<file path="config.mk">
export PLATFORM = asap7
export DESIGN_NAME = ysyx_22040365_ifu
export DESIGN_NICKNAME = d
export VERILOG_FILES = /design/src/rtl/ysyx_22040365_ifu_pkg.sv /design/src/rtl/ysyx_22040365_pc.sv /design/src/rtl/ysyx_22040365_ifu.sv
export SDC_FILE = /design/constraint.sdc
export NUM_CORES = 1
export LEC_CHECK = 0
export ABC_CLOCK_PERIOD_IN_PS = 520
export BUFFER_PORTS_ARGS = -buffer_cell BUFx3_ASAP7_75t_R
export CAP_MARGIN = 20
export CORE_UTILIZATION = 30
export CORNER = BC
export DETAILED_ROUTE_END_ITERATION = 6
export HOLD_SLACK_MARGIN = 8.0
export PLACE_DENSITY = 0.6
export SLEW_MARGIN = 20
export SYNTH_ARGS = -nofsm -noshare
export SYNTH_HDL_FRONTEND = slang
export SYNTH_SLANG_ARGS = --single-unit
</file>
<file path="constraint.sdc">
# times in ps, capacitances in fF
create_clock -name clk -period 520 [get_ports clk]
set_clock_uncertainty 20 [all_clocks]
set_input_delay 130 -clock clk [delete_from_list [all_inputs] [get_ports clk]]
set_output_delay 130 -clock clk [all_outputs]
set_load 2 [all_outputs]
</file>
<file path="src/rtl/ysyx_22040365_ifu_pkg.sv">
// Shared types and constants for the ysyx_22040365 instruction fetch unit.
// FSM state encoding, next-PC select, reset PC, NOP encoding and PC step.
package ysyx_22040365_ifu_pkg;

  typedef enum logic [1:0] {
    ST_RST  = 2'd0,
    ST_REQ  = 2'd1,
    ST_WAIT = 2'd2,
    ST_HOLD = 2'd3
  } ifu_state_e;

  typedef enum logic [1:0] {
    PC_HOLD  = 2'd0,
    PC_INC   = 2'd1,
    PC_REDIR = 2'd2
  } pc_sel_e;

  localparam logic [63:0] RESET_PC_DEFAULT = 64'h0000_0000_8000_0000;
  localparam logic [31:0] NOP_INST         = 32'h0000_0013;
  localparam int unsigned PC_STEP          = 4;

endpackage

</file>
<file path="src/rtl/ysyx_22040365_pc.sv">
// PC register of the fetch unit with its next-PC mux (redirect / pc+4 / hold).
// The increment wraps silently at 2^XLEN.
module ysyx_22040365_pc
  import ysyx_22040365_ifu_pkg::*;
#(
  parameter int              XLEN     = 64,
  parameter logic [XLEN-1:0] RESET_PC = XLEN'(RESET_PC_DEFAULT)
) (
  input  logic            clk,
  input  logic            rst,
  input  pc_sel_e         pc_sel_i,
  input  logic [XLEN-1:0] redirect_pc_i,
  output logic [XLEN-1:0] pc_o
);

  logic [XLEN-1:0] pc_d;
  logic [XLEN-1:0] pc_q;

  // NOTE: pc_d gets a default before the case so no select value can infer a latch.
  always_comb begin
    pc_d = pc_q;
    unique case (pc_sel_i)
      PC_INC:   pc_d = pc_q + XLEN'(PC_STEP);
      PC_REDIR: pc_d = redirect_pc_i;
      default:  ;
    endcase
  end

  // NOTE: state is written with <= so every flop samples pre-edge values.
  always_ff @(posedge clk or posedge rst) begin
    if (rst) pc_q <= RESET_PC;
    else     pc_q <= pc_d;
  end

  assign pc_o = pc_q;

endmodule

</file>
<file path="src/rtl/ysyx_22040365_ifu.sv">
// Instruction fetch unit: one outstanding imem request, one buffered instruction.
// Optional misaligned-redirect trap: define YSYX_22040365_IFU_MISALIGN_CHK_EN.
module ysyx_22040365_ifu
  import ysyx_22040365_ifu_pkg::*;
#(
  parameter int              XLEN     = 64,
  parameter int              ILEN     = 32,
  parameter logic [XLEN-1:0] RESET_PC = XLEN'(RESET_PC_DEFAULT)
) (
  input  logic            clk,
  input  logic            rst,
  output logic            imem_req_valid,
  input  logic            imem_req_ready,
  output logic [XLEN-1:0] imem_req_addr,
  input  logic            imem_rsp_valid,
  input  logic [ILEN-1:0] imem_rsp_data,
  output logic            if_valid,
  input  logic            if_ready,
  output logic [ILEN-1:0] if_inst,
  output logic [XLEN-1:0] if_pc,
  input  logic            redirect_valid,
  input  logic [XLEN-1:0] redirect_pc
`ifdef YSYX_22040365_IFU_MISALIGN_CHK_EN
  ,
  output logic            if_exc
`endif
);

  ifu_state_e      state_q;
  logic            drop_q;
  logic [ILEN-1:0] if_inst_q;
  logic [XLEN-1:0] if_pc_q;
  logic [XLEN-1:0] pc_q;
  logic [XLEN-1:0] redir_pc;
  pc_sel_e         pc_sel;
  ifu_state_e      fetch_st;

`ifdef YSYX_22040365_IFU_MISALIGN_CHK_EN
  logic redir_mis;
  logic exc_q;
  assign redir_pc  = redirect_pc;
  assign redir_mis = redirect_valid && (state_q != ST_RST) && (redirect_pc[1:0] != 2'b00);
`else
  assign redir_pc  = redirect_pc & ~XLEN'(3);
`endif

  // A stale response still in flight must drain before a new request goes out.
  assign fetch_st = (drop_q && !imem_rsp_valid) ? ST_WAIT : ST_REQ;

  always_comb begin
    pc_sel = PC_HOLD;
    unique case (state_q)
      ST_REQ, ST_WAIT: if (redirect_valid) pc_sel = PC_REDIR;
      ST_HOLD: begin
        if (redirect_valid) pc_sel = PC_REDIR;
        else if (if_ready)  pc_sel = PC_INC;
      end
      default: ;
    endcase
  end

  ysyx_22040365_pc #(
    .XLEN     (XLEN),
    .RESET_PC (RESET_PC)
  ) u_pc (
    .clk           (clk),
    .rst           (rst),
    .pc_sel_i      (pc_sel),
    .redirect_pc_i (redir_pc),
    .pc_o          (pc_q)
  );

  always_ff @(posedge clk or posedge rst) begin
    if (rst) begin
      state_q   <= ST_RST;
      drop_q    <= 1'b0;
      if_inst_q <= ILEN'(NOP_INST);
      if_pc_q   <= RESET_PC;
    end else begin
      unique case (state_q)
        ST_RST: state_q <= ST_REQ;
        ST_REQ: begin
          if (imem_req_ready) begin
            drop_q  <= redirect_valid;
            state_q <= ST_WAIT;
          end
        end
        ST_WAIT: begin
          if (redirect_valid) begin
            drop_q  <= !imem_rsp_valid;
            state_q <= imem_rsp_valid ? ST_REQ : ST_WAIT;
          end else if (imem_rsp_valid) begin
            if (drop_q) begin
              drop_q  <= 1'b0;
              state_q <= ST_REQ;
            end else begin
              if_inst_q <= imem_rsp_data;
              if_pc_q   <= pc_q;
              state_q   <= ST_HOLD;
            end
          end
        end
        ST_HOLD: begin
          if (imem_rsp_valid) drop_q <= 1'b0;
          if (redirect_valid || if_ready) state_q <= fetch_st;
        end
      endcase
`ifdef YSYX_22040365_IFU_MISALIGN_CHK_EN
      // Misaligned redirect overrides the normal transition: present a trapped NOP.
      if (redir_mis) begin
        state_q   <= ST_HOLD;
        if_inst_q <= ILEN'(NOP_INST);
        if_pc_q   <= redirect_pc;
      end
`endif
    end
  end

`ifdef YSYX_22040365_IFU_MISALIGN_CHK_EN
  always_ff @(posedge clk or posedge rst) begin
    if (rst)
      exc_q <= 1'b0;
    else if (redir_mis)
      exc_q <= 1'b1;
    else if (state_q == ST_WAIT && imem_rsp_valid && !drop_q && !redirect_valid)
      exc_q <= 1'b0;
  end
  assign if_exc = exc_q;
`endif

  assign imem_req_valid = (state_q == ST_REQ);
  assign imem_req_addr  = pc_q;
  assign if_valid       = (state_q == ST_HOLD);
  assign if_inst        = if_inst_q;
  assign if_pc          = if_pc_q;

endmodule

</file>
==> impl_metrics.yaml, run 1 <==
outcome:
  outcome: "completed"
timing:
  slew_viol_final: 0
  setup_tns_ps: 0
  rsz0062_at_grt: "false"
  fmaxAchievable_mhz: 2880
  layout_worst_path_cycle_share_pct: 66.8
  post-route-min-period_ps: 347
  slew_headroom_pct: 30.8
  setup_viol: 0
  tightest_slew_ps: 222
  finalHoldViolCount: 0
clock_tree:
  clock_sinks: 159
  hold_buffers: 0
  clk_latency_ps: 67
  cts-root-buf: "BUFx4"
  cts_max_path_buffers: 2
  htreeDepth: 4
  cts_tree: "built"
  cts_resized: 0
  cts_made_buffers: 17
  clk_pin_slew_ps: 14
  post-cts-setup-buffers: 0
drt:
  ant_nets: 0
  drtPass1Iterations: 4
  drc: 0
  drt_iter0_drc: 274
  vias: 10100
  wl_per_cell_um: 2.36
  wl_um: 3450
  avgViaCountPerCell: 6.95
synth:
  synthFlopType: "DFFASRHQNx1"
  ys_seq_elements: 159
  synthSimpleGateAreaFrac_pct: 19.2
  synth_comb_area_leader: "compound AO/OA/AOI/OAI gates"
  syn_avg_cell_area_um2: 0.137
  synth_compound_area_share_pct: 22.0
  synth.distinct_cells: 33
  netlist_instances: 913
  ys_seq_area_share_pct: 48.3
  netlist_area_um2: 125
  yosysWarnings: 1
  synth_fa_ha_area_share_pct: 0
  synthArstFlopShare_pct: 100
  synthXorXnorAreaFrac_pct: 0.397
hold_path:
  hp-start: "u_pc.pc_o[63]"
  min_to: "if_pc[63]"
  whs_path_depth: 2
  hp-class: "reg2reg"
final_layout:
  num_antenna_cells: 0
  drive_gt1_share_pct: 35.8
  final_cells: 1459
  regArea_um2: 60.3
  area_growth_pct: 28.4
  finalNetCount: 1399
  multiInputGateArea_um2: 52.0
  num-fill-cells: 2089
  final_common_cell: "BUFx3"
  final_cell_mix: "BUFx3 (263), INVx1 (175), DFFASRHQNx1 (159), TIEHIx1 (159), OA21x2 (95)"
placement:
  post-dp-hpwl_um: 2510
  dp.cells: 1428
  gp_congestion: 0.568
  io_buffers: 257
power_and_ir_drop:
  pwr-share-seq_pct: 37.5
  powerDensity_nw_per_um2: 16100
  p_int_w: 0.00165
  swShare_pct: 36.3
  power.leakage_nw: 78.2
  pwr-share-clk_pct: 16.7
  p_sw_w: 0.000936
  ir_drop_v: 0.00339
  power_frac_comb_pct: 45.8
grt:
  grt_max_degree: 81
  grtUsageTotal_pct: 8.31
  overflow: 0
  grt_pass1_wl_um: 5200
  grt_pass1_vias: 9256
worst_setup_path:
  r2r_slack_ps: 183
  ff2ff_path_depth: 6
  r2r-start: "state_q[1]"
  path_class: "reg2out"
  cp_max_fo: 11
  arrival_ps: 197
  end_kind: "output pin"
  r2r-end: "if_pc[37]"
  required_ps: 370
  start_kind: "register"
floorplan:
  dieArea_um2: 501
  fp.dieH_um: 22.4
  dieWidth_um: 22.4
  pin_count: 264
  core-area_um2: 412
  start_util_pct: 30.3
  row_count: 75
flow_run:
  maxCapViolations: 0
logic make-up (layout without fill, tap and decap cells):
group | after synthesis | after routing
other | 2 | 163
xor gates and xnor gates | 3 | 3
DFF | 159 | 159
and+or+nand+nor | 260 | 260
AOI/OAI and AO/OA | 250 | 250
buffers and inverters | 239 | 474
cell usage after synthesis, types with 2 or more instances:
library cell,instances,area share [%]
AO31x2,2,0.37
OR2x2,46,3.2
AND2x2,9,0.63
AOI211x1,7,0.98
OA21x2,95,7.8
AND4x1,28,2.3
AO221x1,9,1.1
XNOR2x2,2,0.26
INVx1,176,6.2
NOR2x1,25,1.8
AO32x1,27,2.5
AOI22x1,2,0.23
OAI21x1,8,0.75
NAND2x1,67,4.7
OR5x1,8,0.75
OR3x1,39,2.7
BUFx3,6,0.42
AND5x1,5,0.47
AO21x1,59,4.1
AND3x1,9,0.63
DFFASRHQNx1,159,48
OA211x2,13,1.2
OR4x1,22,1.8
AO22x1,26,2.7
BUFx2,56,3.3
power by group through the flow:
| stage | sequential (W) | combinational [W] | clock [W] |
|---|---|---|---|
| floorplan | 0.000931 | 0.000780 | 0 |
| detailed placement | 0.000979 | 0.00119 | 0 |
| global route | 0.000983 | 0.00124 | 0.000453 |
| global placement | 0.000976 | 0.00119 | 0 |
| finish | 0.000967 | 0.00118 | 0.000431 |
| CTS | 0.000968 | 0.00120 | 0.000439 |
worst max-delay path, stage by stage, from the launching register on:
cell and delay (ps):
DFFASRHQNx1 67, INVx1 26, AND2x2 22, BUFx3 14
state kept, by name, indices dropped and copies added (netlist names):
| register | cells |
|---|---|
| drop_q | 1 |
| if_inst | 32 |
| if_pc | 62 |
| state_q | 2 |
| u_pc.pc_o | 62 |
worst max path at each step:
stage,startpoint,end,slack [ps],cells past startpoint
detailed placement,if_ready,u_pc.pc_o[14],142,8
finish,state_q[0],imem_req_valid,173,3
global placement,if_ready,u_pc.pc_o[14],143,8
floorplan,rst,if_inst[0],158,1
CTS,state_q[0],imem_req_valid,171,3
global route,state_q[0],imem_req_valid,163,3
layout make-up:
type / count / area share (%)
Inverter: 176 / 4.82
Timing Repair Buffer: 267 / 14.7
Sequential cell: 159 / 37.6
Clock buffer: 21 / 2.58
Clock inverter: 10 / 0.582
Tie cell: 163 / 4.45
Multi-Input combinational cell: 513 / 32.5
Tap cell: 150 / 2.73
stage by stage:
step	area [µm²]	hold WS [ps]	util (%)	power, W	setup WS, ps
finish	160	28.3	38.9	0.00258	173
global route	160	29.9	38.9	0.00268	163
CTS	160	28.5	38.9	0.00260	171
global placement	155	27.6	37.6	0.00216	143
detailed placement	155	28.5	37.6	0.00217	142
floorplan	132	26.9	-	0.00171	158
routing by layer:
layer	wire, µm	GRT usage, %
M6	0	0
M4	329	3.46
M3	1560	15.3
M5	196	3.33
M7	0	0
M2	1360	19.0
No activity file was read; power rests on OpenSTA's default activity.
==> inputs of run 2 (changes only) <==
Settings changed: ABC_CLOCK_PERIOD_IN_PS 520 to 330, PLACE_DENSITY 0.6 to 0.58.
Clock period 520 ps to 330 ps, I/O delays scaled along.
==> impl_metrics.yaml, run 2 (synthesized netlist as in run 1, its figures left out) <==
grt:
  grt_pass1_wl_um: 5200
  grtUsageTotal_pct: 8.32
  grt_pass1_vias: 9331
  grtUsagem4_pct: 3.06
  m3_usage_pct: 15.3
  overflow: 0
  grtUsagem2_pct: 19.5
  busiest_layer: "M2"
  grt_max_degree: 56
drt:
  drtPass1Iterations: 3
  wl_per_cell_um: 2.33
  avgViaCountPerCell: 6.85
  vias: 10200
  drc: 0
  wl_um: 3480
  drt_iter0_drc: 166
  ant_nets: 0
hold_path:
  hp-class: "in2async"
floorplan:
  pin_count: 264
  core-area_um2: 412
  row_count: 75
  dieWidth_um: 22.4
  dieArea_um2: 501
  start_util_pct: 30.3
  fp.dieH_um: 22.4
worst_setup_path:
  cp-startpoint: "u_pc.pc_o[3]"
  arrival_ps: 337
  path_class: "reg2reg"
  cp_cell_sequence: "OR4x1, OR5x1, OR3x1, NOR2x1, AND5x1, AO221x1"
  crit_path_max_incr_delay_ps: 54
  start_kind: "register"
  required_ps: 360
  r2r-start: "u_pc.pc_o[3]"
  end_kind: "register"
  cp_slowest_cell: "DFFASRHQNx1"
  cp_max_fo: 7
final_layout:
  area_growth_pct: 31.9
  final_cell_mix: "BUFx3 (277), INVx1 (175), DFFASRHQNx1 (159), TIEHIx1 (159), OA21x2 (95)"
  final_common_cell: "BUFx3"
  finalNetCount: 1431
  num_antenna_cells: 0
  final_cells: 1492
  drive_gt1_share_pct: 37.4
  num-fill-cells: 2105
clock_tree:
  cts-root-buf: "BUFx4"
  cts_made_buffers: 17
  cts_resized: 0
  clock_sinks: 159
  clk_latency_ps: 66
  cts_tree: "built"
  cts_max_path_buffers: 2
  htreeDepth: 4
  clk_pin_slew_ps: 14
timing:
  finalHoldViolCount: 0
  slew_viol_final: 0
  holdWs_ps: 13.5
  setup_viol: 0
  setup_tns_ps: 0
  slew_headroom_pct: 65.5
  fmaxAchievable_mhz: 3260
  rsz0062_at_grt: "false"
  layout_worst_path_cycle_share_pct: 92.8
  setup_ws_ps: 23.6
  tightest_slew_ps: 110
  post-route-min-period_ps: 306
placement:
  pre_cts_ws_ps: 30.7
  post-dp-hpwl_um: 2600
  io_buffers: 257
  gp_congestion: 0.558
  dp.cells: 1451
power_and_ir_drop:
  ir_drop_v: 0.00619
  powerDensity_nw_per_um2: 24900
  power.leakage_nw: 81.2
flow_run:
  maxCapViolations: 0
outcome:
  outcome: "completed"
[run 2: per-stage QoR]
step           power, W  util, %  instance area (µm²)
2_1_floorplan   0.00270        -                  132
3_3_place_gp    0.00344     38.2                  158
3_5_place_dp    0.00345     38.2                  158
4_1_cts         0.00413     39.8                  164
5_1_grt         0.00425     39.9                  165
6_report        0.00410     39.9                  165
[run 2: worst max-delay path, delay by kind of cell (launching register included)]
| kind | cells | cell delay (ps) |
|---|---|---|
| and+or+nand+nor | 5 | 195 |
| AOI/OAI and AO/OA | 1 | 16 |
| DFF | 1 | 54 |
[run 2: layer usage]
layer  wire length (µm)  vias up
M5                  161        0
M7                    0        -
M2                 1410     5665
M6                    0        0
M3                 1580      635
M4                  323      175
M1                    -     3740
[run 2: path summary, 6_finish.rpt]
kind | endpoint | cells past startpoint | slack [ps]
max | u_pc.pc_o[30] | 6 | 24
max in group asynchronous | u_pc.pc_o[15] | 3 | 190
min reg2reg | if_inst[14] | 2 | 29
min in group clk | u_pc.pc_o[4] | 2 | 13
min | if_inst[31] | 2 | 13
max reg2reg | u_pc.pc_o[30] | 6 | 24
[run 2: timing repair]
item                                    4_1_cts  5_1_grt
endpoints found under the setup margin        0        0
endpoints found under the hold margin         3        6
hold buffers                                  3        6
setup buffers                                 0        0
[run 2: report_power, final]
| group | total (W) | switching (W) | internal, W | leakage (nW) |
|---|---|---|---|---|
| clock | 0.000672 | 0.000338 | 0.000334 | 4.53 |
| combinational | 0.00193 | 0.000919 | 0.00101 | 57.9 |
| sequential | 0.00150 | 0.000263 | 0.00124 | 18.7 |
| total | 0.00410 | 0.00152 | 0.00258 | 81.2 |
[run 2: final cells by class]
class	count	area, µm²	area share, %
repair buffers	299	26.8	16.3
tie cells	163	7.13	4.33
multi-input cells	513	52.0	31.6
clock buffers	18	3.54	2.15
inverters	176	7.73	4.70
flip-flops and latches	159	60.3	36.6
well taps	150	4.37	2.66
clock inverters	14	2.71	1.65
==> inputs of run 3 (changes only) <==
==> constraint.sdc (replaced) <==
# times in ps, capacitances in fF
create_clock -name clk -period 330 [get_ports clk]
set_clock_uncertainty 20 [all_clocks]
set_input_delay 33 -clock clk [delete_from_list [all_inputs] [get_ports clk]]
set_output_delay 33 -clock clk [all_outputs]
set_load 2 [all_outputs]
==> impl_metrics.yaml, run 3 (synthesized netlist as in run 1, its figures left out) <==
outcome:
  outcome: "completed"
timing:
  post-route-min-period_ps: 313
  finalHoldViolCount: 0
  fmaxAchievable_mhz: 3190
  slew_headroom_pct: 58.2
  rsz0062_at_grt: "false"
  setup_viol: 0
  tightest_slew_ps: 134
  holdWs_ps: 11.5
  layout_worst_path_cycle_share_pct: 95.0
  slew_viol_final: 0
  setup_tns_ps: 0
worst_setup_path:
  required_ps: 360
  ff2ff_path_depth: 9
  cp_max_fo: 7
  path_class: "reg2reg"
  r2r-start: "u_pc.pc_o[4]"
  r2r-end: "u_pc.pc_o[37]"
  r2r_slack_ps: 17
  start_kind: "register"
  arrival_ps: 343
  end_kind: "register"
hold_path:
  hp-class: "in2reg"
  hp-start: "imem_rsp_valid"
  whs_path_depth: 5
  min_to: "if_pc[60]"
placement:
  gp_congestion: 0.551
  io_buffers: 257
  post-dp-hpwl_um: 2580
drt:
  ant_nets: 0
  drtPass1Iterations: 3
  routed-wl-m3_um: 1800
  drc: 0
  drt_iter0_drc: 241
  wl_m4_um: 364
  vias: 11800
  wl_m2_um: 1440
  wl_um: 3760
  wl_per_cell_um: 2.02
  avgViaCountPerCell: 6.36
clock_tree:
  cts_resized: 0
  clk_pin_slew_ps: 14
  cts_made_buffers: 17
  cts_tree: "built"
  htreeDepth: 4
  cts_max_path_buffers: 2
  clock_sinks: 159
  cts-root-buf: "BUFx4"
  clk_latency_ps: 66
flow_run:
  maxCapViolations: 0
power_and_ir_drop:
  pwr-share-seq_pct: 34.0
  p_int_w: 0.00283
  pwr-share-clk_pct: 15.3
  power.leakage_nw: 98.2
  ir_drop_v: 0.00656
  swShare_pct: 35.9
  powerDensity_nw_per_um2: 23300
  p_sw_w: 0.00159
  power_frac_comb_pct: 50.8
  finalPower_w: 0.00442
final_layout:
  num-fill-cells: 2102
  drive_gt1_share_pct: 50.8
  final_common_cell: "BUFx2"
  num_antenna_cells: 0
  final_cell_mix: "BUFx2 (382), BUFx3 (279), INVx1 (175)"
  area_growth_pct: 52.1
  fin_util_pct: 46.1
  finalNetCount: 1798
floorplan:
  row_count: 75
  pin_count: 264
  start_util_pct: 30.3
  dieArea_um2: 501
  fp.dieH_um: 22.4
  dieWidth_um: 22.4
  core-area_um2: 412
grt:
  overflow: 0
  grt_pass1_vias: 10600
  grt_pass1_wl_um: 5620
  grt_max_degree: 56
  grtUsageTotal_pct: 8.87
==> run 3: cell count changes in the layout (fill, tap and decap cells not counted) <==
cell | before | now
BUFx12 | 0 | 1
INVx5 | 4 | 6
BUFx6f | 13 | 6
BUFx3 | 277 | 279
INVx4 | 4 | 5
CKINVDCx5p33 | 5 | 0
BUFx2 | 9 | 382
==> run 3: worst max path at each step <==
stage            startpoint            end  slack, ps  depth (start not counted)
6_report       u_pc.pc_o[4]  u_pc.pc_o[37]         17                          9
5_1_grt        u_pc.pc_o[4]  u_pc.pc_o[37]          8                          9
4_1_cts        u_pc.pc_o[4]  u_pc.pc_o[39]         16                          9
3_5_place_dp   u_pc.pc_o[4]  u_pc.pc_o[62]         34                          6
3_3_place_gp   u_pc.pc_o[4]  u_pc.pc_o[62]         35                          6
2_1_floorplan  u_pc.pc_o[2]  u_pc.pc_o[30]         57                          7
==> run 3: repair_timing <==
| action | CTS | global route |
|---|---|---|
| setup buffers | 0 | 0 |
| endpoints found under the hold margin | 184 | 34 |
| hold buffers | 299 | 82 |
==> run 3: power groups by stage <==
| stage | Combinational (W) | Clock, W | Sequential [W] |
|---|---|---|---|
| final | 0.00224 | 0.000674 | 0.00150 |
| after global routing | 0.00235 | 0.000707 | 0.00152 |
| after CTS | 0.00219 | 0.000685 | 0.00150 |
| after detailed placement | 0.00193 | 0 | 0.00152 |
| after global placement | 0.00192 | 0 | 0.00152 |
| after floorplan | 0.00123 | 0 | 0.00147 |
==> run 3: worst max-delay path, stage by stage (launching register included) <==
cell,delay [ps]
DFFASRHQNx1,51
OR4x1,42
OR5x1,47
NOR2x1,26
BUFx3,25
AND4x1,27
AO32x1,19
BUFx2,13
AO21x1,10
BUFx2,13
==> run 3: cell type report <==
cell class / instances / area (µm²) / share of cell area, %
Sequential cell: 159 / 60.3 / 31.7
Timing Repair Buffer: 666 / 53.1 / 27.9
Multi-Input combinational cell: 513 / 52.0 / 27.4
Inverter: 176 / 7.73 / 4.07
Tie cell: 163 / 7.13 / 3.76
Tap cell: 150 / 4.37 / 2.30
Clock buffer: 20 / 3.85 / 2.03
Clock inverter: 12 / 1.40 / 0.737
==> run 3: metrics by stage <==
stage	cell area (µm²)	cells	setup slack (ps)
after global routing	190	1859	7.76
after floorplan	132	1074	57.2
after CTS	184	1777	15.7
after detailed placement	157	1446	33.8
final	190	1859	16.6
after global placement	157	1446	35.4
==> run 3: per-layer routing <==
layer	part of all wire (%)	GRT usage (%)	vias to the layer above
M7	0	0	-
M6	0	0	0
M5	4.3	3.21	0
M4	9.7	3.03	179
M3	48	17.1	750
M2	38	20.3	6418
M1	-	-	4474
